File: src/rtl/mem_arb.sv
// mem_arb: round-robin arbiter sharing one memory bus between
// instruction fetch and load/store, with a bus watchdog.
module mem_arb #(
    parameter int AW      = 32,
    parameter int DW      = 32,
    parameter int TIMEOUT = 255
) (
    input  logic            i_clk,
    input  logic            i_rst,
    input  logic            i_if_req,
    input  logic [AW-1:0]   i_if_addr,
    output logic            o_if_ready,
    output logic [DW-1:0]   o_if_data,
    input  logic            i_d_rd_req,
    input  logic            i_d_wr_req,
    input  logic [AW-1:0]   i_d_addr,
    input  logic [DW/8-1:0] i_d_be,
    input  logic [DW-1:0]   i_d_wr_data,
    output logic            o_d_rd_ready,
    output logic            o_d_wr_ready,
    output logic [DW-1:0]   o_d_rd_data,
    output logic            o_m_rd_req,
    output logic            o_m_wr_req,
    output logic [AW-1:0]   o_m_addr,
    output logic [DW/8-1:0] o_m_be,
    output logic [DW-1:0]   o_m_wr_data,
    input  logic            i_m_ack,
    input  logic [DW-1:0]   i_m_rd_data,
    output logic            o_bus_err
);

    localparam int BW = DW / 8;
    localparam int CW = (TIMEOUT > 0) ? $clog2(TIMEOUT + 1) : 1;
    localparam logic [CW-1:0] TMAX = CW'(TIMEOUT);

    typedef enum logic [1:0] {IDLE, BUS_I, BUS_D, RESP} state_t;

    state_t          r_state, w_state;
    logic            r_last_d, w_last_d;
    logic            r_wr, w_wr;
    logic [CW-1:0]   r_cnt, w_cnt;
    logic [AW-1:0]   r_m_addr, w_m_addr;
    logic [BW-1:0]   r_m_be, w_m_be;
    logic [DW-1:0]   r_m_wdata, w_m_wdata;
    logic            r_m_rd_req, w_m_rd_req;
    logic            r_m_wr_req, w_m_wr_req;
    logic [DW-1:0]   r_if_data, w_if_data;
    logic [DW-1:0]   r_d_rd_data, w_d_rd_data;
    logic            r_if_ready, w_if_ready;
    logic            r_d_rd_ready, w_d_rd_ready;
    logic            r_d_wr_ready, w_d_wr_ready;
    logic            r_bus_err, w_bus_err;
    logic            w_d_req, w_pick_i, w_done, w_tout;
    logic [DW-1:0]   w_rdata;

    // Next-state and next-register values for the arbiter FSM
    always_comb begin
        w_state      = r_state;
        w_last_d     = r_last_d;
        w_wr         = r_wr;
        w_cnt        = r_cnt;
        w_m_addr     = r_m_addr;
        w_m_be       = r_m_be;
        w_m_wdata    = r_m_wdata;
        w_m_rd_req   = r_m_rd_req;
        w_m_wr_req   = r_m_wr_req;
        w_if_data    = r_if_data;
        w_d_rd_data  = r_d_rd_data;
        w_if_ready   = 1'b0;
        w_d_rd_ready = 1'b0;
        w_d_wr_ready = 1'b0;
        w_bus_err    = 1'b0;
        w_done       = 1'b0;
        w_tout       = 1'b0;
        w_rdata      = '0;
        w_d_req      = i_d_rd_req | i_d_wr_req;
        w_pick_i     = i_if_req & (~w_d_req | r_last_d);
        unique case (r_state)
            IDLE: begin
                w_cnt = '0;
                if (w_pick_i) begin
                    w_state    = BUS_I;
                    w_last_d   = 1'b0;
                    w_wr       = 1'b0;
                    w_m_addr   = i_if_addr;
                    w_m_be     = '1;
                    w_m_wdata  = '0;
                    w_m_rd_req = 1'b1;
                end else if (w_d_req) begin
                    w_state    = BUS_D;
                    w_last_d   = 1'b1;
                    w_wr       = i_d_wr_req;
                    w_m_addr   = i_d_addr;
                    w_m_be     = i_d_be;
                    w_m_wdata  = i_d_wr_data;
                    w_m_rd_req = ~i_d_wr_req;
                    w_m_wr_req = i_d_wr_req;
                end
            end
            BUS_I, BUS_D: begin
                if (i_m_ack) begin
                    w_done  = 1'b1;
                    w_rdata = r_wr ? '0 : i_m_rd_data;
                end else if (TIMEOUT != 0 && r_cnt == TMAX) begin
                    w_done = 1'b1;
                    w_tout = 1'b1;
                end else if (r_cnt != '1) begin
                    w_cnt = r_cnt + 1'b1;
                end
                if (w_done) begin
                    w_state    = RESP;
                    w_m_rd_req = 1'b0;
                    w_m_wr_req = 1'b0;
                    w_bus_err  = w_tout;
                    if (r_state == BUS_I) begin
                        w_if_ready = 1'b1;
                        w_if_data  = w_rdata;
                    end else if (r_wr) begin
                        w_d_wr_ready = 1'b1;
                    end else begin
                        w_d_rd_ready = 1'b1;
                        w_d_rd_data  = w_rdata;
                    end
                end
            end
            RESP: w_state = IDLE;
            default: w_state = IDLE;
        endcase
    end

    // State register with synchronous reset
    always_ff @(posedge i_clk) begin
        if (i_rst) begin
            r_state <= IDLE;
        end else begin
            r_state <= w_state;
        end
    end

    // Latched request fields, watchdog and registered outputs
    always_ff @(posedge i_clk) begin
        if (i_rst) begin
            r_last_d     <= 1'b0;
            r_wr         <= 1'b0;
            r_cnt        <= '0;
            r_m_addr     <= '0;
            r_m_be       <= '0;
            r_m_wdata    <= '0;
            r_m_rd_req   <= 1'b0;
            r_m_wr_req   <= 1'b0;
            r_if_data    <= '0;
            r_d_rd_data  <= '0;
            r_if_ready   <= 1'b0;
            r_d_rd_ready <= 1'b0;
            r_d_wr_ready <= 1'b0;
            r_bus_err    <= 1'b0;
        end else begin
            r_last_d     <= w_last_d;
            r_wr         <= w_wr;
            r_cnt        <= w_cnt;
            r_m_addr     <= w_m_addr;
            r_m_be       <= w_m_be;
            r_m_wdata    <= w_m_wdata;
            r_m_rd_req   <= w_m_rd_req;
            r_m_wr_req   <= w_m_wr_req;
            r_if_data    <= w_if_data;
            r_d_rd_data  <= w_d_rd_data;
            r_if_ready   <= w_if_ready;
            r_d_rd_ready <= w_d_rd_ready;
            r_d_wr_ready <= w_d_wr_ready;
            r_bus_err    <= w_bus_err;
        end
    end

    assign o_if_ready   = r_if_ready;
    assign o_if_data    = r_if_data;
    assign o_d_rd_ready = r_d_rd_ready;
    assign o_d_wr_ready = r_d_wr_ready;
    assign o_d_rd_data  = r_d_rd_data;
    assign o_m_rd_req   = r_m_rd_req;
    assign o_m_wr_req   = r_m_wr_req;
    assign o_m_addr     = r_m_addr;
    assign o_m_be       = r_m_be;
    assign o_m_wr_data  = r_m_wdata;
    assign o_bus_err    = r_bus_err;

endmodule

File: config.mk
export PLATFORM = asap7
export DESIGN_NAME = mem_arb
export DESIGN_NICKNAME = d
export VERILOG_FILES = /design/src/rtl/mem_arb.sv
export SDC_FILE = /design/constraint.sdc
export NUM_CORES = 1
export LEC_CHECK = 0
export ABC_AREA = 1
export BUFFER_PORTS_ARGS = -buffer_cell BUFx2_ASAP7_75t_R
export CAP_MARGIN = 20
export CELL_PAD_IN_SITES_DETAIL_PLACEMENT = 0
export CELL_PAD_IN_SITES_GLOBAL_PLACEMENT = 1
export CORE_UTILIZATION = 40
export CORNER = WC
export DETAILED_ROUTE_END_ITERATION = 10
export PLACE_DENSITY = 0.86
export SYNTH_ARGS = -nofsm -noshare
export SYNTH_HDL_FRONTEND = slang
export SYNTH_SLANG_ARGS = --single-unit
File: constraint.sdc
# times in ps, capacitances in fF
create_clock -name i_clk -period 890 [get_ports i_clk]
set_input_delay 178 -clock i_clk [delete_from_list [all_inputs] [get_ports i_clk]]
set_output_delay 178 -clock i_clk [all_outputs]
set_load 0.5 [all_outputs]
==> metrics.cfg <==
[floorplanning]
die_w_um = 18.7
pin_count = 276
start_util = 0.407
dieHeight_um = 18.7
coreArea_um2 = 274
std_cell_rows = 61
die_area_um2 = 350

[place]
gp_congestion = 0.567
place_ws_ps = 203
hpwl_mm = 1.87
place_area_um2 = 130
port_buffers = 275

[power]
power_frac_comb = 0.307
power.density_mw_per_mm2 = 3960
internal_power_uw = 374
leakage_uw = 1.75
ir_drop_mv = 1.45
clock_power_share = 0.318
power_frac_seq = 0.375
switchingPower_uw = 172
sw_frac_of_total = 0.314

[run]
cap_viol_max_count = 0

[cts]
post_cts.repair.setup_buffers = 0
clk_latency_ps = 125
cts_tree = done
cts_root_buffer = BUFx4
cts_hold_buf = 0
cts-buffers-inserted = 17
clockBufferDepth = 2
clk_pin_slew_worst_paths_ps = 24
cts_max_level = 4
post_cts_resized = 0
cts_sinks = 150

[setup_path]
crit_chain = BUFx2 > INVx1 > NAND2x2 > NAND2x2 > NAND2x1 > BUFx3 > AND3x1 > OA21x2
endpoint_kind = flip-flop
crit_buf_inv = 3
crit_required_ps = 984
cp_slowest_cell = NAND2x1
worst_ep_arrival_time_ps = 656
path_class = primary input to flip-flop
path_common_cell = NAND2x2
max_stage_delay_ps = 133
start_kind = primary input
crit_family = simple AND/OR/NAND/NOR gates
worstPathMaxFanout = 34

[finish]
antennaDiodeCount = 0
design_area_um2 = 138
area.growth.synth_to_final_pct = 23.9
final_nets = 1302
drive_gt1_frac = 0.385
fill_cells = 1445

[yosys]
seq_area_frac_synth = 0.392
yosys_warnings = 1
synthTopCellsByArea = DFFHQNx1 (39%), OA21x2 (10%), AOI21x1 (8.6%)
synth.most_common_cell = INVx1
avgSynthCellArea_um2 = 0.120
yosys.cell_types.count = 23
synth_top_cell_by_area = DFFHQNx1
syn-cell-area_um2 = 112
synth_seq_cells = 150
synth_top_area_share = 0.392
async_flop_share = 0
syn_inst = 927
synth_flop_cell = DFFHQNx1
synth_nets = 1065
ys_top_cells_by_count = INVx1 (157), DFFHQNx1 (150), OA21x2 (109)

[route]
ant_nets = 0
vias = 8425
m4_length_um = 402
m3_wirelength_mm = 1.06
drc_errors = 0
wl_mm = 2.59
wire_per_inst_um = 1.99
drt-pass1-iter-count = 4
drt_iter0_drc = 155
viasPerCell = 6.49
wl_m2_mm = 1.01
top_layer = M5

[worst_hold_path]
hp-class = flip-flop to flip-flop

[timing]
finalHoldWorstSlack_ps = 82.3
hold_viol_final = 0
fin_worst_skew_ps = 9.38
fin_crit_ps = 561
worstMarginPinSlew_ps = 225
relSlewSlack = 0.298
slew_viol_final = 0
setup_viol = 0
finalCritPeriodShare = 0.631
rsz0062_at_grt = false
tns_ps = 0
max_freq_mhz = 1780
setup_slack_ps = 329

[outcome]
status = finished, final reports clean

[global_routing]
globalRouteTotalUtil = 0.0890
grt_pass1_wl_mm = 3.99
grt-ovfl-total = 0
grt_max_degree = 68
grt_pass1_vias = 7983

==> cell type report <==
cell class,count,area (um^2),share of cell area
multi-input cells,546,54.7,0.396
inverters,159,7.03,0.0508
repair buffers,290,21.9,0.158
flip-flops and latches,150,43.8,0.317
clock buffers,22,5.19,0.0376
clock inverters,10,2.13,0.0154
well taps,122,3.56,0.0257
==> cells in the final DEF, fill, tap and decap left out, types with 3 or more instances in the layout <==
cell,netlist,final
AO21x1,33,33
BUFx3,10,6
BUFx10,0,16
AND2x2,7,7
AND3x1,98,98
AOI21x1,82,82
BUFx5,0,3
DFFHQNx1,150,149
BUFx2,52,279
OAI21x1,72,72
INVx2,2,3
CKINVDCx5p33,0,3
NOR2x2,3,3
BUFx24,0,4
NOR2x1,47,47
OA21x2,109,109
INVx1,157,155
INVx3,0,3
NAND2x2,4,4
NAND2x1,81,81
==> logic make-up after synthesis <==
logic type | synth area share
DFF | 0.392
xor gates and xnor gates | 0.00288
buffers and inverters | 0.118
AOI/OAI and AO/OA | 0.287
and+or+nand+nor | 0.201
==> layer usage <==
layer	vias up	global-route usage
M1	3440	-
M2	4328	0.207
M3	522	0.152
M4	135	0.0554
M5	0	0.0291
M6	0	0
M7	-	0
==> stage by stage <==
step	utilization	cells	power, uW
final	0.505	1299	547
after global routing	0.505	1299	566
after CTS	0.502	1297	551
after detailed placement	0.475	1265	380
after global placement	0.475	1265	380
after floorplan	-	927	343
==> power by group through the flow <==
stage	clock, uW	combinational [uW]	sequential (uW)
floorplan	0	137	206
global placement	0	169	211
detailed placement	0	169	211
CTS	176	170	205
global route	181	178	207
finish	174	168	205
==> flip-flops by register name, indices dropped and copies added (netlist names) <==
register      flops
r_last_d          1
r_cnt             8
o_if_data        32
o_if_ready        1
o_m_rd_req        1
o_d_rd_data      32
o_m_wr_req        1
o_d_wr_ready      1
r_wr              1
o_m_be            4
o_m_wr_data      32
r_state           2
o_bus_err         1
o_m_addr         32
o_d_rd_ready      1
==> final timing paths <==
| check | slack, ps | cells after the start | endpoint | start |
|---|---|---|---|---|
| hold / removal | 82 | 1 | r_cnt[7] | r_cnt[7] |
| setup reg to reg | 337 | 6 | o_d_rd_data[25] | r_wr |
| hold reg to reg | 82 | 1 | r_cnt[7] | r_cnt[7] |
| setup / recovery | 329 | 8 | o_m_wr_data[13] | i_d_wr_req |
Power figures use the tool's default switching activity.
